## src/rtl/ddr3_mem_pkg.sv

```systemverilog
// Shared types and constants for the DDR3 controller front end.
// Holds the arbiter state encoding and the controller burst length.
package ddr3_mem_pkg;

    localparam int BA_W      = 3;
    localparam int ROW_W     = 15;
    localparam int COL_W     = 10;
    localparam int DAT_W     = 64;
    localparam int BURST_LEN = 4;

    typedef enum logic [2:0] {
        ST_IDLE,
        ST_ISSUE,
        ST_WR_HOLD,
        ST_RD_WAIT,
        ST_RESP
    } arb_state_e;

endpackage

```

## src/rtl/ddr3_req_arbiter_rr_pick.sv

```systemverilog
// Round-robin picker: first set bit of mask searching upward from start, wrapping.
// Purely combinational; one-hot grant plus any-bit.
module rr_pick #(
    parameter int N  = 4,
    parameter int PW = (N > 1) ? $clog2(N) : 1
) (
    input  logic [N-1:0]  mask,
    input  logic [PW-1:0] start,
    output logic [N-1:0]  grant,
    output logic          any
);

    logic          found;
    logic [PW-1:0] idx;

    always_comb begin
        grant = '0;
        found = 1'b0;
        idx   = '0;
        for (int i = 0; i < N; i++) begin
            idx = PW'((int'(start) + i) % N);
            if (!found && mask[idx]) begin
                grant[idx] = 1'b1;
                found      = 1'b1;
            end
        end
    end

    assign any = |mask;

endmodule

```

## src/rtl/ddr3_req_arbiter.sv

```systemverilog
// Arbitrates NREQ requesters onto the single DDR3 controller command port, one transaction in flight.
// Prefers row hits on the last granted bank/row, bounded by MAX_HIT; returns a per-port response pulse.
module ddr3_req_arbiter
    import ddr3_mem_pkg::*;
#(
    parameter int NREQ       = 4,
    parameter int MAX_HIT    = 4,
    parameter int RD_TIMEOUT = 63
) (
    input  logic                        cpu_clk,
    input  logic                        reset_n,
    input  logic [NREQ-1:0]             req_valid,
    output logic [NREQ-1:0]             req_ready,
    input  logic [NREQ-1:0]             req_cmd,
    input  logic [NREQ-1:0][BA_W-1:0]   req_ba,
    input  logic [NREQ-1:0][ROW_W-1:0]  req_row,
    input  logic [NREQ-1:0][COL_W-1:0]  req_col,
    input  logic [NREQ-1:0][DAT_W-1:0]  req_wdata,
    output logic [NREQ-1:0]             rsp_valid,
    output logic [DAT_W-1:0]            rsp_rdata,
    output logic                        rsp_err,
    input  logic                        ctl_cmd_rdy,
    output logic                        ctl_addr_valid,
    output logic                        ctl_cmd,
    output logic [BA_W-1:0]             ctl_ba,
    output logic [ROW_W-1:0]            ctl_row,
    output logic [COL_W-1:0]            ctl_col,
    output logic [DAT_W-1:0]            ctl_wdata,
    input  logic [DAT_W-1:0]            ctl_rd_data,
    input  logic                        ctl_rd_valid
);

    localparam int PW = $clog2(NREQ);
    localparam int HW = $clog2(MAX_HIT + 1);
    localparam int BW = $clog2(BURST_LEN);

    arb_state_e        state;
    logic [PW-1:0]     rr_ptr;
    logic [PW-1:0]     owner;
    logic [HW-1:0]     hit_cnt;
    logic              last_vld;
    logic [BA_W-1:0]   last_ba;
    logic [ROW_W-1:0]  last_row;
    logic [5:0]        rd_cnt;
    logic [BW-1:0]     wr_cnt;

    logic [NREQ-1:0]   hit_mask;
    logic [NREQ-1:0]   hit_grant;
    logic [NREQ-1:0]   vld_grant;
    logic [NREQ-1:0]   grant;
    logic              hit_any;
    logic              vld_any;
    logic              use_hit;
    logic [PW-1:0]     gidx;

    always_comb begin
        for (int i = 0; i < NREQ; i++) begin
            hit_mask[i] = req_valid[i] && last_vld &&
                          (req_ba[i] == last_ba) && (req_row[i] == last_row);
        end
    end

    rr_pick #(.N(NREQ), .PW(PW)) u_hit_pick (
        .mask  (hit_mask),
        .start (rr_ptr),
        .grant (hit_grant),
        .any   (hit_any)
    );

    rr_pick #(.N(NREQ), .PW(PW)) u_vld_pick (
        .mask  (req_valid),
        .start (rr_ptr),
        .grant (vld_grant),
        .any   (vld_any)
    );

    // Once the hit streak is exhausted, fall back to plain round-robin over all valid ports.
    assign use_hit   = hit_any && (hit_cnt < HW'(MAX_HIT));
    assign grant     = use_hit ? hit_grant : vld_grant;
    assign req_ready = (state == ST_IDLE) ? grant : '0;

    always_comb begin
        gidx = '0;
        for (int i = 0; i < NREQ; i++) begin
            if (grant[i]) gidx = PW'(i);
        end
    end

    always_ff @(posedge cpu_clk or negedge reset_n) begin
        if (!reset_n) begin
            state          <= ST_IDLE;
            rr_ptr         <= '0;
            owner          <= '0;
            hit_cnt        <= '0;
            last_vld       <= 1'b0;
            last_ba        <= '0;
            last_row       <= '0;
            rd_cnt         <= '0;
            wr_cnt         <= '0;
            rsp_valid      <= '0;
            rsp_rdata      <= '0;
            rsp_err        <= 1'b0;
            ctl_addr_valid <= 1'b0;
            ctl_cmd        <= 1'b0;
            ctl_ba         <= '0;
            ctl_row        <= '0;
            ctl_col        <= '0;
            ctl_wdata      <= '0;
        end else begin
            case (state)
                ST_IDLE: begin
                    if (vld_any) begin
                        owner          <= gidx;
                        ctl_addr_valid <= 1'b1;
                        ctl_cmd        <= req_cmd[gidx];
                        ctl_ba         <= req_ba[gidx];
                        ctl_row        <= req_row[gidx];
                        ctl_col        <= req_col[gidx];
                        ctl_wdata      <= req_wdata[gidx];
                        rr_ptr         <= (int'(gidx) == NREQ - 1) ? '0 : gidx + PW'(1);
                        if (hit_mask[gidx]) begin
                            if (hit_cnt != HW'(MAX_HIT)) hit_cnt <= hit_cnt + HW'(1);
                        end else begin
                            hit_cnt <= '0;
                        end
                        last_vld       <= 1'b1;
                        last_ba        <= req_ba[gidx];
                        last_row       <= req_row[gidx];
                        state          <= ST_ISSUE;
                    end
                end
                ST_ISSUE: begin
                    if (ctl_cmd_rdy) begin
                        ctl_addr_valid <= 1'b0;
                        rd_cnt         <= '0;
                        wr_cnt         <= '0;
                        state          <= ctl_cmd ? ST_RD_WAIT : ST_WR_HOLD;
                    end
                end
                ST_WR_HOLD: begin
                    wr_cnt <= wr_cnt + BW'(1);
                    if (wr_cnt == BW'(BURST_LEN - 1)) begin
                        rsp_valid <= NREQ'(1) << owner;
                        rsp_rdata <= '0;
                        rsp_err   <= 1'b0;
                        state     <= ST_RESP;
                    end
                end
                ST_RD_WAIT: begin
                    // Terminal count one below RD_TIMEOUT so the response lands RD_TIMEOUT+1 cycles after acceptance.
                    if (ctl_rd_valid) begin
                        rsp_valid <= NREQ'(1) << owner;
                        rsp_rdata <= ctl_rd_data;
                        rsp_err   <= 1'b0;
                        state     <= ST_RESP;
                    end else if (rd_cnt == 6'(RD_TIMEOUT - 1)) begin
                        rsp_valid <= NREQ'(1) << owner;
                        rsp_rdata <= '0;
                        rsp_err   <= 1'b1;
                        state     <= ST_RESP;
                    end else begin
                        rd_cnt <= rd_cnt + 6'd1;
                    end
                end
                ST_RESP: begin
                    rsp_valid <= '0;
                    state     <= ST_IDLE;
                end
                default: state <= ST_IDLE;
            endcase
        end
    end

endmodule

```

## config.mk

```make
export PLATFORM = asap7
export DESIGN_NAME = ddr3_req_arbiter
export DESIGN_NICKNAME = d
export VERILOG_FILES = /design/src/rtl/ddr3_mem_pkg.sv /design/src/rtl/ddr3_req_arbiter_rr_pick.sv /design/src/rtl/ddr3_req_arbiter.sv
export SDC_FILE = /design/constraint.sdc
export NUM_CORES = 1
export LEC_CHECK = 0
export CORE_AREA = 1.2 1.2 20 20.2
export CORNER = BC
export CTS_CLUSTER_DIAMETER = 40
export DETAILED_ROUTE_END_ITERATION = 8
export DIE_AREA = 0 0 21.2 21.4
export DONT_BUFFER_PORTS = 1
export GPL_ROUTABILITY_DRIVEN = 0
export PLACE_DENSITY = 0.73
export SLEW_MARGIN = 5
export SYNTH_ARGS = -nofsm -noshare
export SYNTH_HDL_FRONTEND = slang
export SYNTH_SLANG_ARGS = --single-unit
export TNS_END_PERCENT = 50
```

## constraint.sdc

```tcl
# times in ps, capacitances in fF
create_clock -name cpu_clk -period 1095 [get_ports cpu_clk]
set_input_delay 109.5 -clock cpu_clk [delete_from_list [all_inputs] [get_ports cpu_clk]]
set_output_delay 109.5 -clock cpu_clk [all_outputs]
set_load 0.5 [all_outputs]
```

## asap7_excerpts/config.mk

```make
# Excerpt of asap7/config.mk
# The design's config.mk overrides what is set with ?=.
export DONT_USE_CELLS          = *x1p*_ASAP7* *xp*_ASAP7*
export DONT_USE_CELLS          += SDF* ICG*
export IO_PLACER_H             ?= M4
export IO_PLACER_V             ?= M5
export PLACE_DENSITY ?= 0.60
export MIN_ROUTING_LAYER       ?= M2
export MIN_CLK_ROUTING_LAYER   ?= M4
export MAX_ROUTING_LAYER       ?= M7
```

## asap7_excerpts/tech.lef

```lef
# Excerpt of asap7/lef/asap7_tech_1x_201209.lef
LAYER M2
  TYPE ROUTING ;
  DIRECTION HORIZONTAL ;
  WIDTH 0.018 ;
  PITCH 0.045 0.036 ;
END M2
LAYER M3
  TYPE ROUTING ;
  DIRECTION VERTICAL ;
  PITCH 0.036 ;
  WIDTH 0.018 ;
END M3
LAYER M4
  TYPE ROUTING ;
  DIRECTION HORIZONTAL ;
  PITCH 0.048 ;
  WIDTH 0.024 ;
END M4
LAYER M5
  TYPE ROUTING ;
  DIRECTION VERTICAL ;
  PITCH 0.048 ;
  WIDTH 0.024 ;
END M5
LAYER M6
  TYPE ROUTING ;
  DIRECTION HORIZONTAL ;
  PITCH 0.064 ;
  WIDTH 0.032 ;
END M6
LAYER M7
  TYPE ROUTING ;
  DIRECTION VERTICAL ;
  PITCH 0.064 ;
  WIDTH 0.032 ;
  TYPE ROUTING ;
  DIRECTION VERTICAL ;
END M7
# Excerpt of asap7/lef/asap7sc7p5t_28_R_1x_220121a.lef
SITE asap7sc7p5t
  CLASS CORE ;
  SIZE 0.054 BY 0.270 ;
END asap7sc7p5t
```

## asap7_excerpts/setRC.tcl

```tcl
# Excerpt of asap7/setRC.tcl
# kohm/um and fF/um, for estimates until the routed wires are extracted.
set_layer_rc -layer M2 -resistance 4.62311E-02 -capacitance 1.84542E-01
set_layer_rc -layer M3 -resistance 3.63251E-02 -capacitance 1.53955E-01
set_layer_rc -layer M4 -resistance 2.03083E-02 -capacitance 1.89434E-01
set_layer_rc -layer M5 -resistance 1.93005E-02 -capacitance 1.71593E-01
set_layer_rc -layer M6 -resistance 1.18619E-02 -capacitance 1.76146E-01
set_layer_rc -layer M7 -resistance 1.25311E-02 -capacitance 1.47030E-01
set_wire_rc -signal -resistance 3.23151E-02 -capacitance 1.73323E-01
set_wire_rc -clock -resistance 5.13971E-02 -capacitance 1.44549E-01
```

## asap7_excerpts/cells.lib

```liberty
/* Parts of the Liberty data used for synthesis and timing (excerpt, values as in the source). It
   holds, for a selection of cell families, the type with the most total area after synthesis of the
   first run. Some cells of the worst setup path after synthesis of the first run are included. Some
   of that path's arcs have their delay table, with only the index points near the path's slews and
   loads. Of an arc's conditions, only those that set its delay on the path are kept. The other
   tables are samples, cut to their first index points. Units and nominal conditions, the same in
   each file, are given once. Everything else is left out. */
/* asap7/lib/NLDM/asap7sc7p5t_AO_RVT_FF_nldm_211120.lib.gz */
library (asap7sc7p5t_AO_RVT_FF_nldm_211120) {
  delay_model : table_lookup;
  capacitive_load_unit (1,ff);
  leakage_power_unit : "1pW";
  time_unit : "1ps";
  voltage_unit : "1V";
  input_threshold_pct_fall : 50;
  input_threshold_pct_rise : 50;
  nom_temperature : 0;
  nom_voltage : 0.77;
  output_threshold_pct_fall : 50;
  output_threshold_pct_rise : 50;
  slew_lower_threshold_pct_fall : 10;
  slew_lower_threshold_pct_rise : 10;
  slew_upper_threshold_pct_fall : 90;
  slew_upper_threshold_pct_rise : 90;
  operating_conditions (PVT_0P77V_0C) {
    process : 1;
    temperature : 0;
    voltage : 0.77;
  }
  lu_table_template (delay_template_7x7_x1) {
    variable_1 : input_net_transition;
    variable_2 : total_output_net_capacitance;
  }
  cell (AO21x1_ASAP7_75t_R) {
    area : 0.08748;
    leakage_power () {
      value : 82.0151;
    }
    pin (Y) {
      direction : output;
      function : "(A1 * A2) + (B)";
      max_capacitance : 46.08;
    }
    pin (A1) {
      direction : input;
      capacitance : 0.620008;
    }
    pin (A2) {
      direction : input;
      capacitance : 0.634173;
    }
    pin (B) {
      direction : input;
      capacitance : 0.634463;
    }
  }
  cell (AO22x2_ASAP7_75t_R) {
    area : 0.1458;
    pin (Y) {
      direction : output;
      function : "(A1 * A2) + (B1 * B2)";
      max_capacitance : 92.16;
      timing () {
        related_pin : "A2";
        timing_sense : positive_unate;
        timing_type : combinational;
        when : "(A1 * !B1 * B2)";
        cell_fall (delay_template_7x7_x1) {
          index_1 ("10, 20, 40");
          index_2 ("5.76, 11.52, 23.04");
          values ( \
            "26.4425, 33.723, 47.3712", \
            "28.6781, 35.8588, 49.4978", \
            "32.5235, 39.8767, 53.5751" \
          );
        }
      }
    }
    pin (A1) {
      direction : input;
      capacitance : 0.572704;
    }
    pin (A2) {
      direction : input;
      capacitance : 0.622443;
    }
    pin (B1) {
      direction : input;
      capacitance : 0.609381;
    }
    pin (B2) {
      direction : input;
      capacitance : 0.648766;
    }
  }
}
/* asap7/lib/NLDM/asap7sc7p5t_OA_RVT_FF_nldm_211120.lib.gz */
library (asap7sc7p5t_OA_RVT_FF_nldm_211120) {
  lu_table_template (delay_template_7x7_x1) {
    variable_1 : input_net_transition;
    variable_2 : total_output_net_capacitance;
  }
  cell (OA211x2_ASAP7_75t_R) {
    area : 0.11664;
    pin (Y) {
      direction : output;
      function : "(A1 * B * C) + (A2 * B * C)";
      max_capacitance : 92.16;
      timing () {
        related_pin : "B";
        timing_sense : positive_unate;
        timing_type : combinational;
        when : "(A1 * A2 * C)";
        cell_fall (delay_template_7x7_x1) {
          index_1 ("5, 10, 20");
          index_2 ("1.44, 2.88, 5.76");
          values ( \
            "25.5709, 28.4498, 33.0229", \
            "27.1545, 30.0301, 34.6137", \
            "30.2822, 33.1619, 37.7473" \
          );
        }
      }
    }
    pin (A1) {
      direction : input;
      capacitance : 0.541166;
    }
    pin (A2) {
      direction : input;
      capacitance : 0.570419;
    }
    pin (B) {
      direction : input;
      capacitance : 0.437017;
    }
    pin (C) {
      direction : input;
      capacitance : 0.447261;
    }
  }
}
/* asap7/lib/NLDM/asap7sc7p5t_SIMPLE_RVT_FF_nldm_211120.lib.gz */
library (asap7sc7p5t_SIMPLE_RVT_FF_nldm_250407) {
  lu_table_template (delay_template_7x7) {
    variable_1 : input_net_transition;
    variable_2 : total_output_net_capacitance;
  }
  cell (AND2x2_ASAP7_75t_R) {
    area : 0.08748;
    cell_leakage_power : 91.3895;
    leakage_power () {
      value : 91.3895;
    }
    pin (Y) {
      direction : output;
      function : "(A * B)";
      max_capacitance : 92.16;
    }
    pin (A) {
      direction : input;
      capacitance : 0.565527;
    }
    pin (B) {
      direction : input;
      capacitance : 0.577011;
    }
  }
  cell (NOR2x1_ASAP7_75t_R) {
    area : 0.08748;
    pin (Y) {
      direction : output;
      function : "(!A * !B)";
      max_capacitance : 46.08;
      timing () {
        related_pin : "B";
        timing_sense : negative_unate;
        timing_type : combinational;
        cell_rise (delay_template_7x7) {
          index_1 ("10, 20, 40");
          index_2 ("0.72, 1.44");
          values ( \
            "7.35075, 9.4301", \
            "9.11875, 11.9025", \
            "11.4874, 15.1058" \
          );
        }
      }
    }
    pin (A) {
      direction : input;
      capacitance : 1.08944;
    }
    pin (B) {
      direction : input;
      capacitance : 1.10419;
    }
  }
  cell (OR5x1_ASAP7_75t_R) {
    area : 0.11664;
    pin (Y) {
      direction : output;
      function : "(A) + (B) + (C) + (D) + (E)";
      max_capacitance : 46.08;
      timing () {
        related_pin : "A";
        timing_sense : positive_unate;
        timing_type : combinational;
        cell_fall (delay_template_7x7) {
          index_1 ("20, 40, 80");
          index_2 ("2.88, 5.76");
          values ( \
            "36.6507, 45.1517", \
            "41.723, 50.2192", \
            "49.1674, 57.8134" \
          );
        }
      }
    }
    pin (A) {
      direction : input;
      capacitance : 0.56734;
    }
    pin (B) {
      direction : input;
      capacitance : 0.522478;
    }
    pin (C) {
      direction : input;
      capacitance : 0.520474;
    }
    pin (D) {
      direction : input;
      capacitance : 0.52088;
    }
    pin (E) {
      direction : input;
      capacitance : 0.561649;
    }
  }
  cell (XNOR2x2_ASAP7_75t_R) {
    area : 0.16038;
    pin (Y) {
      direction : output;
      function : "(A * B) + (!A * !B)";
      max_capacitance : 92.16;
      timing () {
        related_pin : "B";
        timing_sense : negative_unate;
        timing_type : combinational;
        when : "!A";
        cell_fall (delay_template_7x7) {
          index_1 ("5, 10");
          index_2 ("1.44, 2.88");
          values ( \
            "24.56, 27.1547", \
            "25.7601, 28.3497" \
          );
        }
      }
    }
    pin (A) {
      direction : input;
      capacitance : 1.08224;
    }
    pin (B) {
      direction : input;
      capacitance : 1.01434;
    }
  }
}
/* asap7/lib/NLDM/asap7sc7p5t_SEQ_RVT_FF_nldm_220123.lib */
library (asap7sc7p5t_SEQ_RVT_FF_nldm_220123) {
  power_lut_template (passive_power_template_7x1) {
    variable_1 : input_transition_time;
  }
  cell (DFFASRHQNx1_ASAP7_75t_R) {
    area : 0.37908;
    leakage_power () {
      value : 190.671;
    }
    pin (QN) {
      direction : output;
      function : "IQN";
      max_capacitance : 46.08;
    }
    pin (CLK) {
      direction : input;
      capacitance : 0.503152;
      internal_power () {
        when : "(!D * !RESETN * !SETN * !QN)";
        rise_power (passive_power_template_7x1) {
          index_1 ("5, 10, 20");
          values ( \
            "0.3345, 0.32966, 0.324972" \
          );
        }
      }
    }
    pin (D) {
      direction : input;
      capacitance : 0.623429;
    }
    pin (RESETN) {
      direction : input;
      capacitance : 0.802909;
    }
    pin (SETN) {
      direction : input;
      capacitance : 1.16446;
    }
    ff (IQN,IQNN) {
      clear : "!SETN";
      clocked_on : "CLK";
      next_state : "!D";
      preset : "!RESETN";
    }
  }
}
```

* Yosys cells after proc, flatten, opt, wreduce, memory -nomap -nowiden
Index checks and enable logic that the tools add are counted.
** Word-level totals
- Bits of input ports :: 444
- Output and inout bits :: 167
- Bits in registers :: 182
- Word-level logic and storage cells :: 194
** Operators by class
- Bitwise operators :: 6
- Shift-type cells :: 1
- Add/sub/neg operators :: 7
- Magnitude comparators :: 10
- Mux-type cells :: 86
- Reductions and logical operators :: 45
- Equal/unequal tests :: 23
** Operators by type and width (number)
- $mux W64 :: 4
- $bmux W64 S2 :: 1
- $pmux W64 S2 :: 1
- $eq A15 B15 Y1 :: 4
- $mux W4 :: 13
- $bmux W15 S2 :: 1
- $mux W1 :: 27
- $mux W3 :: 8
- $or A4 B4 Y4 :: 6
- $logic_and A1 B1 Y1 :: 23
- $bmux W1 S2 :: 10
- $bmux W10 S2 :: 1
- $mux W6 :: 3
- $lt A2 B3 Y1 const B :: 5
- $mux W15 :: 1
- $eq A3 B3 Y1 :: 4
- $pmux W3 S4 :: 1
- $pmux W4 S3 :: 1
- $pmux W6 S2 :: 1
- $reduce_and A3 Y1 :: 4
- $mux W10 :: 1
- $demux W1 S2 :: 4
- $ge A2 B1 Y1 const B :: 4
- $mux W2 :: 4
- 25 further kinds :: 46

* Depth between registers and ports, before layout
Gate-level depths: netlist of the first run.
- Word-level depth :: 23
- Depth in mapped cells :: 14
- Gate-level depth less buffers :: 11

* Hierarchy
A second synthesis of the first run with hierarchy kept.
** Second synthesis, totals
- Cells, all modules :: 1363
- Area total of the unflattened synthesis :: 181.798 µm²
** By module, submodules not included
- ddr3_req_arbiter :: area an instance 177.118 µm², cells each 1316, sequential area each 68.993 µm², instances 1
- rr_pick (u_hit_pick) :: area an instance 2.420 µm², cells each 24, sequential area each 0.000 µm², instances 1
- rr_pick (u_vld_pick) :: area an instance 2.260 µm², cells each 23, sequential area each 0.000 µm², instances 1

* Worst setup path after synthesis of the first run
Ideal clock, no wire load.
- Kind :: input-to-reg
- Start :: in req_row[53] (netlist name)
- End :: reg hit_cnt[0]
- Library setup time :: 14.6 ps
- Buffers on the path :: 1
- Arrival :: 403.5 ps
- Cell stages on the path :: 12
- Data required time :: 1080.4 ps
- Setup slack :: 676.9 ps
- Path through :: XNOR2x2 > OR4x1 > OR4x1 > OR3x2 > AO31x2 > OR5x1 > AO22x2 > BUFx6f > OA211x2 > OA31x2 > NOR2x1 > AO21x2
** On the way
- Cells in the longest elaborated chain, start to end :: 22
- Elaborated cells on any way between the ends :: 37
- Classes of those cells :: eq/ne (2); mux (22); bitwise (3); reduce/logical (10)
** RTL lines
- start: declaration :: RTL line ddr3_req_arbiter.sv:16 : input logic [NREQ-1:0][ROW_W-1:0] req_row,
- $eq A15 B15 Y1 (*) :: RTL line ddr3_req_arbiter.sv:59 : (req_ba[i] == last_ba) && (req_row[i] == last_row);
- $logic_and A1 B1 Y1 (*) :: RTL line ddr3_req_arbiter.sv:59
- $bmux W1 S2 :: RTL line ddr3_req_arbiter_rr_pick.sv:22 : if (!found && mask[idx]) begin
- $mux W1 (not written as such) :: RTL line ddr3_req_arbiter_rr_pick.sv:22
- $mux W1 :: RTL line ddr3_req_arbiter_rr_pick.sv:22
- $logic_not A1 Y1 :: RTL line ddr3_req_arbiter_rr_pick.sv:22
- $logic_and A1 B1 Y1 :: RTL line ddr3_req_arbiter_rr_pick.sv:22
- $mux W1 :: RTL line ddr3_req_arbiter_rr_pick.sv:22
- (+5 left out)
- $mux W4 :: RTL line ddr3_req_arbiter_rr_pick.sv:22
- $mux W4 :: RTL line ddr3_req_arbiter.sv:79 : assign grant = use_hit ? hit_grant : vld_grant;
- $mux W1 :: RTL line ddr3_req_arbiter.sv:85 : if (grant[i]) gidx = PW'(i);
- $mux W2 (2 in series) :: RTL line ddr3_req_arbiter.sv:85
- $bmux W1 S2 (*) :: RTL line ddr3_req_arbiter.sv:121 : if (hit_mask[gidx]) begin
- $mux W1 (not written as such) (*) :: RTL line ddr3_req_arbiter.sv:121
- $ne A2 B1 Y1 (no source line)
- $reduce_and A3 Y1 (no source line)
- end signal: assignment :: RTL line ddr3_req_arbiter.sv:122 : if (hit_cnt != HW'(MAX_HIT)) hit_cnt <= hit_cnt + HW'(1);
- end: declaration :: RTL line ddr3_req_arbiter.sv:40 : logic [HW-1:0] hit_cnt;
Every way passes the cells marked *; elsewhere a longest branch is shown, timed or not. The select of a mux whose other input is x is not followed.
A chain may end at the register's enable or synchronous reset.

* Worst setup path in the final report of the first run
- Start :: reg last_row[11]
- End :: reg ctl_wdata[27]
** On the way
- Cells in the longest elaborated chain, start to end :: 20
- Elaborated cells on any way between the ends :: 40
- Classes of those cells :: eq/ne (4); mux (21); bitwise (3); reduce/logical (12)
** RTL lines
- start: declaration :: RTL line ddr3_req_arbiter.sv:43 : logic [ROW_W-1:0] last_row;
- start signal: assignment :: RTL line ddr3_req_arbiter.sv:128 : last_row <= req_row[gidx];
- $eq A15 B15 Y1 :: RTL line ddr3_req_arbiter.sv:59
- $logic_and A1 B1 Y1 :: RTL line ddr3_req_arbiter.sv:59
- $bmux W1 S2 :: RTL line ddr3_req_arbiter_rr_pick.sv:22
- $mux W1 (not written as such) :: RTL line ddr3_req_arbiter_rr_pick.sv:22
- $mux W1 :: RTL line ddr3_req_arbiter_rr_pick.sv:22
- $logic_not A1 Y1 :: RTL line ddr3_req_arbiter_rr_pick.sv:22
- $logic_and A1 B1 Y1 :: RTL line ddr3_req_arbiter_rr_pick.sv:22
- $mux W1 :: RTL line ddr3_req_arbiter_rr_pick.sv:22
- (+4 left out)
- $logic_and A1 B1 Y1 :: RTL line ddr3_req_arbiter_rr_pick.sv:22
- $mux W4 :: RTL line ddr3_req_arbiter_rr_pick.sv:22
- $mux W4 (*) :: RTL line ddr3_req_arbiter.sv:79
- $mux W1 :: RTL line ddr3_req_arbiter.sv:85
- $mux W2 :: RTL line ddr3_req_arbiter.sv:85
- $mux W2 (*) :: RTL line ddr3_req_arbiter.sv:85
- $bmux W64 S2 (*) :: RTL line ddr3_req_arbiter.sv:119 : ctl_wdata <= req_wdata[gidx];
- $mux W64 (not written as such) (*) :: RTL line ddr3_req_arbiter.sv:119
- end signal: assignment :: RTL line ddr3_req_arbiter.sv:119
- end: declaration :: RTL line ddr3_req_arbiter.sv:28 : output logic [DAT_W-1:0] ctl_wdata,
Marks and branches as above.

* Cells and area after synthesis of the first run, for the excerpt's cell types
** Instances and area
- DFFASRHQNx1 :: number 182, total area 68.993 µm²
- AO21x1 :: number 179, total area 15.659 µm²
- AND2x2 :: number 174, total area 15.222 µm²
- OA211x2 :: number 38, total area 4.432 µm²
- XNOR2x2 :: number 13, total area 2.085 µm²
- OR5x1 :: number 8, total area 0.933 µm²
- NOR2x1 :: number 8, total area 0.700 µm²
- AO22x2 :: number 1, total area 0.146 µm²
- types not in the excerpt (31) :: number 758, total area 71.544 µm²
- all cells :: number 1361, total area 179.713 µm²

* Cell delays on the worst setup path before layout of the first run
Ideal clock, no wire load.
** Start of the path
- Kind :: input-to-reg
- Input arrival :: 109.5 ps
** Arcs
- XNOR2x2 :: timing arc B -> Y, edges rise -> fall, slew at the input 0.0 ps, fanout 2, load 1.19 fF, cell delay 22.9 ps
- OR4x1 :: timing arc D -> Y, edges fall -> fall, slew at the input 8.0 ps, fanout 1, load 0.63 fF, cell delay 25.6 ps
- OR4x1 :: timing arc D -> Y, edges fall -> fall, slew at the input 9.4 ps, fanout 2, load 2.01 fF, cell delay 30.9 ps
- OR3x2 :: timing arc B -> Y, edges fall -> fall, slew at the input 16.5 ps, fanout 8, load 5.14 fF, cell delay 33.0 ps
- AO31x2 :: timing arc A2 -> Y, edges fall -> fall, slew at the input 19.5 ps, fanout 8, load 7.19 fF, cell delay 24.9 ps
- OR5x1 :: timing arc A -> Y, edges fall -> fall, slew at the input 20.7 ps, fanout 5, load 4.45 fF, cell delay 41.5 ps
- AO22x2 :: timing arc A2 -> Y, edges fall -> fall, slew at the input 30.1 ps, fanout 5, load 5.90 fF, cell delay 30.8 ps
- BUFx6f :: timing arc A -> Y, edges fall -> fall, slew at the input 19.5 ps, fanout 10, load 5.62 fF, cell delay 17.8 ps
- OA211x2 :: timing arc B -> Y, edges fall -> fall, slew at the input 8.5 ps, fanout 1, load 1.16 fF, cell delay 26.1 ps
- OA31x2 :: timing arc A3 -> Y, edges fall -> fall, slew at the input 10.5 ps, fanout 3, load 2.79 fF, cell delay 20.4 ps
- NOR2x1 :: timing arc B -> Y, edges fall -> rise, slew at the input 13.2 ps, fanout 1, load 0.63 fF, cell delay 7.6 ps
- AO21x2 :: timing arc B -> Y, edges rise -> rise, slew at the input 11.1 ps, fanout 1, load 0.62 fF, cell delay 12.4 ps
** At the end point
- Arrival :: 403.5 ps
- Data required time :: 1080.4 ps
- Setup slack :: 676.9 ps

==> metrics.txt, run 1 <==
status=finished, violations left; failing checks=max-slew violations; critical path arrival=659 ps; gr usage total=13.41%; grt total ovfl=0; RSZ-0062 raised after global routing=false; Setup TNS Final=0 ps; largest net degree at the start of global routing=183; pre-CTS WS=435.6 ps; leakage=93.06 nW; CP Cell Sequence=NOR2x1, OR5x1, OR5x1, OR3x2, AO31x2, NAND2x1, NAND2x1, NAND2x2, BUFx3, AO21x1, AND3x1, AO221x1; clock tree buffer depth=2; initial core utilization=51.48%; Setup Crit Path Kind=reg -> reg; largest cells by area after synthesis=DFFASRHQNx1 38%, AO21x1 8.7%, AND2x2 8.5%; register area share after synthesis=38.39%; Post-CTS Setup Repair Bufs=0; Max VDD drop=2046 uV; CTS Buf Count=17; cell area after synthesis=around 180 sq um; row cnt=69; slowest CP cell=NAND2x2; utilization after layout=54.23%; n_diodes=0; Power Density=8027 nW/um^2; Mapped Cells=1,361; Worst EP required=1143 ps; Netlist cell types=39; # H-tree levels=4; Achievable Freq=approximately 1.6 GHz; Power Total=1.520 mW; first-pass iteration count of the detailed router=4; vias in the first global route=12,900; Clock transition at path regs=16 ps; Post-DRT Antenna Nets=0; post-synth top area cell=DFFASRHQNx1; slowest stage delay, CP=~100 ps; Setup WS post-layout=484.6 ps; Final min period=610.4 ps; top cell type's share of synthesized area=38.39%; Hold Vio Cnt, Final=0; DRT iter0 DRCs=between 500 and 600; share of post-route cells with drive strength above 1=~28%; post-detail-place hpwl=4.080 mm; CP Launch Type=register; CTS root buf=BUFx4; #FFs+latches synth=182; worst-path fanout max=79; Routed WL=5.281 mm; Slew Limit Fails=48; Ports=approximately 610; worst hold path type=in -> async; hold buffer count at cts=0; routed len/inst=3.290 microns; DP Cell Count=1,573; Final setup violation count=0; number of max-cap violations=0; die area=453.7 sq um; Layout Cells excl Fill=1,605; vias=14,200; P&R area growth vs syn=5.346%; fin crit share=55.75%; Post-synth ARST share=100.0%; CTS sink count=182; skew final=5.132 ps; TritonCTS clock tree=built; PostCTS Resize Cnt=0; width of the die=roughly 21 microns; final-stage net count=roughly 1,900; ys flop type=DFFASRHQNx1; # port buffers=0; die height=21.40 microns; Fillers=1,808; residual DRC count=0; clock latency on the worst-skew pair=65 ps; syn_area_per_cell=0.1320 sq um; slew margin rel.=-9.911%; global-route wire length before repair=between 7 and 8 mm; top cells by count, synth=186 x INVx1, 182 x DFFASRHQNx1, 179 x AO21x1, 174 x AND2x2, 93 x BUFx2; Worst-Margin Slew=351.7 ps; count leader, synth=INVx1; CP endpoint kind=register; CORE AREA=349.1 sq um; Ys Warns=1; vias per inst=8.849
==> cells in the final DEF (no fill, tap or decap), types with 8 or more instances in the layout <==
master	netlist	final
AO21x2	36	36
AND2x2	174	174
AO221x1	63	63
XNOR2x2	13	13
NOR2x1	8	8
OA21x2	11	11
AOI22x1	10	10
OR2x2	11	11
XOR2x2	39	39
AO32x1	65	65
BUFx10	0	16
TIEHIx1	1	182
AND4x1	17	17
NAND2x1	25	24
DFFASRHQNx1	182	182
AND3x1	80	80
OR4x1	9	9
OA22x2	41	41
OR5x1	8	8
OR3x1	12	12
AND5x1	14	14
OA211x2	38	38
INVx1	186	186
AO21x1	179	179
==> report_power, final <==
group          internal, mW  total, mW  switching [mW]  leakage, nW
clock                 0.119      0.220           0.102         4.94
combinational         0.433      0.842           0.409         68.0
sequential            0.383      0.457          0.0745         20.1
==> per-layer routing <==
metal  global-route usage, %  routed length (microns)  up-vias  share of wire (%)
M6                         0                        0        0                  0
M7                         0                        0        -                  0
M3                     23.40                     2194     1632                 42
M2                     26.32                     1471     7299                 28
M4                     10.17                     1107      439                 21
M5                     7.168                      507        2                9.6
M1                         -                        -     4831                  -
==> sequential cells by signal, indices dropped and copies added (netlist names) <==
name,flops
ctl_addr_valid,1
rd_cnt,6
ctl_cmd,1
rsp_rdata,64
wr_cnt,2
ctl_wdata,64
ctl_col,10
last_row,15
rr_ptr,2
rsp_valid,4
last_vld,1
owner,2
last_ba,3
rsp_err,1
hit_cnt,3
state,3
==> per-stage QoR <==
| stage | hold slack [ps] | cell area [sq um] |
|---|---|---|
| 6_report | 25.92 | 189.3 |
| 3_3_place_gp | 39.23 | 183.5 |
| 2_1_floorplan | 37.45 | 187.6 |
| 5_1_grt | 22.33 | 189.3 |
| 3_5_place_dp | 39.56 | 183.5 |
| 4_1_cts | 26.51 | 189.3 |
==> kinds of logic (layout without fill, tap and decap cells) <==
logic type,after synthesis,after routing,share of synthesized area (%)
xor gates and xnor gates,52,52,4.641
and+or+nand+nor,365,365,18.57
DFF,182,182,38.39
AOI/OAI and AO/OA,461,461,28.92
other,1,182,0.02434
buffers and inverters,300,225,9.452
==> worst paths after layout <==
kind,from,end,slack (ps),depth (start not counted)
setup / recovery,last_row[11],ctl_wdata[27],485,12
min in group cpu_clk,rsp_err,rsp_err,40,1
max in group asynchronous,reset_n,ctl_wdata[26],971,0
hold / removal,reset_n,rsp_rdata[0],26,0
hold reg to reg,rsp_err,rsp_err,40,1
setup reg to reg,last_row[11],ctl_wdata[27],485,12
==> area by class of cell <==
type                            instances  area [sq um]  area share [%]
Clock buffer                           22         4.374           2.310
Clock inverter                         10         1.414          0.7470
Inverter                              186         8.136           4.297
Multi-Input combinational cell        878         93.75           49.52
Sequential cell                       182         68.99           36.44
Tap cell                              138         4.024           2.126
Tie cell                              182         7.961           4.205
Timing Repair Buffer                    7        0.6707          0.3543
==> critical path, delay by kind of cell, from the launching register on <==
kind                   cells  cell delay (ps)
AND/OR/NAND/NOR            8              344
flip-flops                 1               72
buffers and inverters      1               71
AO/OA/AOI/OAI              3               70
(Power assumes the default switching activity.)
==> inputs of run 2 (changes only) <==
- PLACE_DENSITY: 0.73 -> 0.75
- clock period: 1095 -> 530 ps (I/O delays scaled with it)
==> run 2 against run 1 <==
Compared with the run above: the flow now finishes without violations; sequential power grew 110%; clock power grew 100%; maximum frequency grew 32%; core utilization grew 3.2 points; total power grew 110%; sequential share of layout area shrank 2.0 points; flip-flop and latch count is the same; first-iteration DRC count shrank 3.2%; critical path type unchanged; critical endpoint unchanged.
==> metrics.txt, run 2 (synthesis results as in run 1) <==
placed inst area=184.3 sq um (was 183.5 sq um); most frequent cells in the layout=186 x INVx1, 182 x DFFASRHQNx1, 182 x TIEHIx1 (unchanged); DP Cell Count=1,580 (was 1,573); CP endpoint kind=register (unchanged); Top Registers=ctl_wdata x64, rsp_rdata x64, last_row x15 (unchanged); largest net degree at the start of global routing=183 (unchanged); number of max-cap violations=0 (unchanged); Worst-Margin Slew=241.7 ps (was 351.7 ps); routed len/inst=3.208 microns (was 3.290 microns); Critical Path Source=last_row[11] (unchanged); Post-DRT Antenna Nets=0 (unchanged); CTS root buf=BUFx4 (unchanged); row cnt=69 (unchanged); Post-CTS Setup Repair Bufs=0 (unchanged); worst hold path type=in -> reg (was in -> async); Worst EP required=578 ps (was 1143 ps); Final min period=461.6 ps (was 610.4 ps); gr usage total=14.04% (was 13.41%); DRT iter0 DRCs=511 (was 528); RSZ-0062 raised after global routing=false (unchanged); CTS Buf Count=17 (unchanged); Power Internal=1.980 mW (was 0.9347 mW); final-stage net count=2,041 (was 1,898); Layout Cells excl Fill=1,747 (was 1,605); Hold Vio Cnt, Final=0 (unchanged); switching power=1.255 mW (was 0.5848 mW); Setup TNS Final=0 ps (unchanged); Slew Limit Fails=0 (was 48); TritonCTS clock tree=built (unchanged); skew final=5.343 ps (was 5.132 ps); hold buffer count at cts=131 (was 0); Routed WL=5.605 mm (was 5.281 mm); Crit Reg-Reg Startpoint=last_row[11] (unchanged); CTS sink count=182 (unchanged); vias per inst=8.731 (was 8.849); share of post-route cells with drive strength above 1=34.49% (was 28.15%); fin crit share=87.09% (was 55.75%); leakage=101.0 nW (was 93.06 nW); sw frac=38.79% (was 38.49%); commonest non-fill, non-tap cell in the layout=INVx1 (unchanged); critical path arrival=509 ps (was 659 ps); worst hold slack=3.984 ps (was 25.92 ps); residual DRC count=0 (unchanged); clock tree buffer depth=2 (unchanged); n_diodes=0 (unchanged); Achievable Freq=2.166 GHz (was 1.638 GHz); Power Total=3.235 mW (was 1.520 mW); # H-tree levels=4 (unchanged); CP Launch Type=register (unchanged); CORE AREA=349.1 sq um (unchanged); Comb power frac=56.8% (was 55.4%); status=finished, final reports clean (was finished, violations left); Max VDD drop=5723 uV (was 2046 uV); Final setup violation count=0 (unchanged); Setup WS post-layout=68.40 ps (was 484.6 ps); grt total ovfl=0 (unchanged); vias=15,250 (was 14,200); width of the die=21.20 microns (unchanged); Finished Cell Area=200.5 sq um (was 189.3 sq um); worst-path fanout max=113 (was 79); Fillers=1,621 (was 1,808); Clk pwr share=13.9% (was 14.5%); die area=453.7 sq um (unchanged); HP Start=req_wdata[104]; slew margin rel.=24.46% (was -9.911%); utilization after layout=57.44% (was 54.23%); Ports=611 (unchanged); P&R area growth vs syn=11.57% (was 5.346%); Power Density=16,140 nW/um^2 (was 8027 nW/um^2); vias in the first global route=13,700 (was 12,900); clock latency on the worst-skew pair=65 ps (about the same); Clock transition at path regs=14 ps (was 16 ps); first-pass iteration count of the detailed router=4 (unchanged); die height=21.40 microns (unchanged); Setup Crit Path Kind=reg -> reg (unchanged); Reg power frac=29.3% (was 30.1%); initial core utilization=51.48% (unchanged); post-detail-place hpwl=4.070 mm (was 4.080 mm); # port buffers=0 (unchanged); pre-CTS WS=95.52 ps (was 435.6 ps); global-route wire length before repair=7.989 mm (was 7.607 mm)
[run 2: worst paths after layout]
kind / end / slack [ps] / cells after the start
hold reg to reg: rsp_err / 39 / 1
max in group asynchronous: ctl_wdata[7] / 399 / 4
min in group asynchronous: rsp_rdata[0] / 16 / 3
hold / removal: ctl_wdata[40] / 4 / 2
setup reg to reg: ctl_wdata[27] / 68 / 12
setup / recovery: ctl_wdata[27] / 68 / 12
[run 2: power groups by stage]
stage | logic [mW] | registers, mW | clock network [mW]
floorplan | 1.66 | 0.876 | 0
detailed placement | 1.71 | 0.953 | 0
CTS | 1.81 | 0.944 | 0.453
finish | 1.84 | 0.948 | 0.450
global placement | 1.69 | 0.949 | 0
global route | 1.91 | 0.958 | 0.468
[run 2: layer usage]
| metal | track usage (%) | vias up | routed length [microns] |
|---|---|---|---|
| M7 | 0 | - | 0 |
| M6 | 0 | 0 | 2 |
| M5 | 7.380 | 4 | 533 |
| M4 | 10.22 | 468 | 1145 |
| M3 | 25.43 | 1861 | 2394 |
| M2 | 26.97 | 7804 | 1530 |
| M1 | - | 5116 | - |
[run 2: area by class of cell]
type                            count  area, sq um  share of cell area [%]
Clock buffer                       24        4.607                   2.298
Clock inverter                      7        1.123                  0.5599
Tap cell                          138        4.024                   2.007
Timing Repair Buffer              150        11.91                   5.941
Tie cell                          182        7.961                   3.970
Inverter                          186        8.136                   4.058
Sequential cell                   182        68.99                   34.41
Multi-Input combinational cell    878        93.75                   46.76
[run 2: critical path, cell delays in order (launching register included)]
cell	delay [ps]
DFFASRHQNx1	71
NOR2x1	21
OR5x1	35
OR5x1	37
OR3x2	35
AO31x2	26
NAND2x1	31
NAND2x1	16
NAND2x2	14
BUFx6f	19
AO21x1	30
AND3x1	19
AO221x1	16
==> inputs of run 3 (changes only) <==
- MAX_ROUTING_LAYER: default -> M5
==> run 3 against run 2 <==
Compared with the run above: clock power up 2%; cell count grew 1.2%; count of clock-buffer cells in the layout down 2; clock skew grew 0.68 ps; worst setup slack lost 37 ps; non-clock buffer count is 20 higher; via count is 2.5% lower; register-to-register slack got worse by 37 ps; global-route usage grew 4.1 points; combinational power is essentially flat; largest cell class unchanged.
==> metrics.txt, run 3 (synthesis results as in run 1) <==
status=finished, final reports clean (unchanged); RSZ-0062 raised after global routing=false (unchanged); critical path arrival=556 ps (was 509 ps); # port buffers=0 (unchanged); Final setup violation count=0 (unchanged); initial core utilization=51.48% (unchanged); HP Start=req_wdata[72] (was req_wdata[104]); n_diodes=0 (unchanged); row cnt=69 (unchanged); Achievable Freq=2.007 GHz (was 2.166 GHz); DRT iter0 DRCs=511 (unchanged); CTS Buf Count=17 (unchanged); Setup TNS Final=0 ps (unchanged); worst hold path cell count=2 (unchanged); CP endpoint kind=register (unchanged); # H-tree levels=4 (unchanged); vias=14,880 (was 15,250); Slew Limit Fails=0 (unchanged); global-route wire length before repair=8.003 mm (was 7.989 mm); grt total ovfl=0 (unchanged); Worst-Margin Slew=289.6 ps (was 241.7 ps); clock latency on the worst-skew pair=66 ps (was 65 ps); Final min period=498.2 ps (was 461.6 ps); CTS sink count=182 (unchanged); hold buffer count at cts=137 (was 131); skew final=6.019 ps (was 5.343 ps); post-detail-place hpwl=4.092 mm (was 4.070 mm); commonest non-fill, non-tap cell in the layout=INVx1 (unchanged); clock tree buffer depth=2 (unchanged); M3 wire length=2.308 mm (was 2.394 mm); slew margin rel.=9.493% (was 24.46%); most frequent cells in the layout=186 x INVx1, 182 x DFFASRHQNx1, 182 x TIEHIx1 (unchanged); Post-CTS Setup Repair Bufs=0 (unchanged); largest net degree at the start of global routing=183 (unchanged); first-pass iteration count of the detailed router=4 (unchanged); fin crit share=94.00% (was 87.09%); Clock transition at path regs=16 ps (was 14 ps); CORE AREA=349.1 sq um (unchanged); residual DRC count=0 (unchanged); pre-CTS WS=99.01 ps (was 95.52 ps); Ports=611 (unchanged); die height=21.40 microns (unchanged); Setup Crit Path Kind=reg -> reg (unchanged); P&R area growth vs syn=12.30% (was 11.57%); depth of the worst register-to-register path=12 (unchanged); Hold Vio Cnt, Final=0 (unchanged); Crit Reg-Reg Startpoint=last_row[11] (unchanged); Max VDD drop=4522 uV (was 5723 uV); routed len/inst=3.119 microns (was 3.208 microns); M2 WL=1.595 mm (was 1.530 mm); Routed WL=5.514 mm (was 5.605 mm); leakage=101.7 nW (was 101.0 nW); Critical Path Source=last_row[11] (unchanged); die area=453.7 sq um (unchanged); share of post-route cells with drive strength above 1=35.34% (was 34.49%); worst hold path type=in -> reg (unchanged); Power Density=16,130 nW/um^2 (was 16,140 nW/um^2); vias in the first global route=13,500 (was 13,700); CTS root buf=BUFx4 (unchanged); number of max-cap violations=0 (unchanged); TritonCTS clock tree=built (unchanged); Top Registers=ctl_wdata x64, rsp_rdata x64, last_row x15 (unchanged); final-stage net count=2,061 (was 2,041); Post-DRT Antenna Nets=0 (unchanged); Setup WS post-layout=31.78 ps (was 68.40 ps); width of the die=21.20 microns (unchanged); vias per inst=8.416 (was 8.731); CP Launch Type=register (unchanged); utilization after layout=57.81% (was 57.44%); gr usage total=18.17% (was 14.04%); Worst EP required=587 ps (was 578 ps); worst-path fanout max=120 (was 113); routed length on M4=1.100 mm (was 1.145 mm)
-- run 3: path summary, 6_finish.rpt --
path | endpoint | slack, ps
worst max-delay path | ctl_col[3] | 32
worst min-delay path | ctl_wdata[8] | 3
worst max register to register | ctl_col[3] | 32
worst min register to register | rsp_err | 39
max in group asynchronous | ctl_wdata[28] | 404
min in group asynchronous | rsp_rdata[1] | 3
-- run 3: area by class of cell --
cell class                      instances  area (sq um)
Inverter                              186         8.136
Clock buffer                           22         4.476
Timing Repair Buffer                  170         13.14
Multi-Input combinational cell        878         93.75
Fill cell                            1626         147.3
Sequential cell                       182         68.99
Tap cell                              138         4.024
Clock inverter                         10         1.341
Tie cell                              182         7.961
-- run 3: critical path, cell delays in order (launching register included) --
cell	delay (ps)
DFFASRHQNx1	70
NOR2x1	20
OR5x1	34
OR5x1	37
OR3x2	35
AO31x2	26
NAND2x1	33
AOI22x1	15
BUFx6f	23
AND2x2	50
AO21x1	19
AND3x1	13
AO221x1	22
-- run 3: metal layers --
metal	up-vias	track usage, %	share of wire [%]
M1	5157	-	-
M2	7503	28.79	29
M3	1763	24.57	42
M4	456	9.258	20
M5	0	7.043	9.2
M6	0	-	0
M7	-	-	0
-- run 3: metrics by stage --
| step | std cells | cell area, sq um | hold WS, ps | total power, mW |
|---|---|---|---|---|
| floorplan | 1542 | 187.6 | 36.10 | 2.539 |
| global placement | 1581 | 184.4 | 39.00 | 2.648 |
| detailed placement | 1581 | 184.4 | 39.06 | 2.667 |
| CTS | 1750 | 200.3 | 0.02292 | 3.221 |
| global route | 1768 | 201.8 | 0.06225 | 3.360 |
| finish | 1768 | 201.8 | 3.220 | 3.256 |
-- run 3: where the power goes --
part | switching (mW) | internal [mW] | leakage, nW | total, mW
logic | 0.891 | 0.961 | 76.6 | 1.85
registers | 0.155 | 0.790 | 20.1 | 0.945
clock network | 0.208 | 0.251 | 5.02 | 0.459
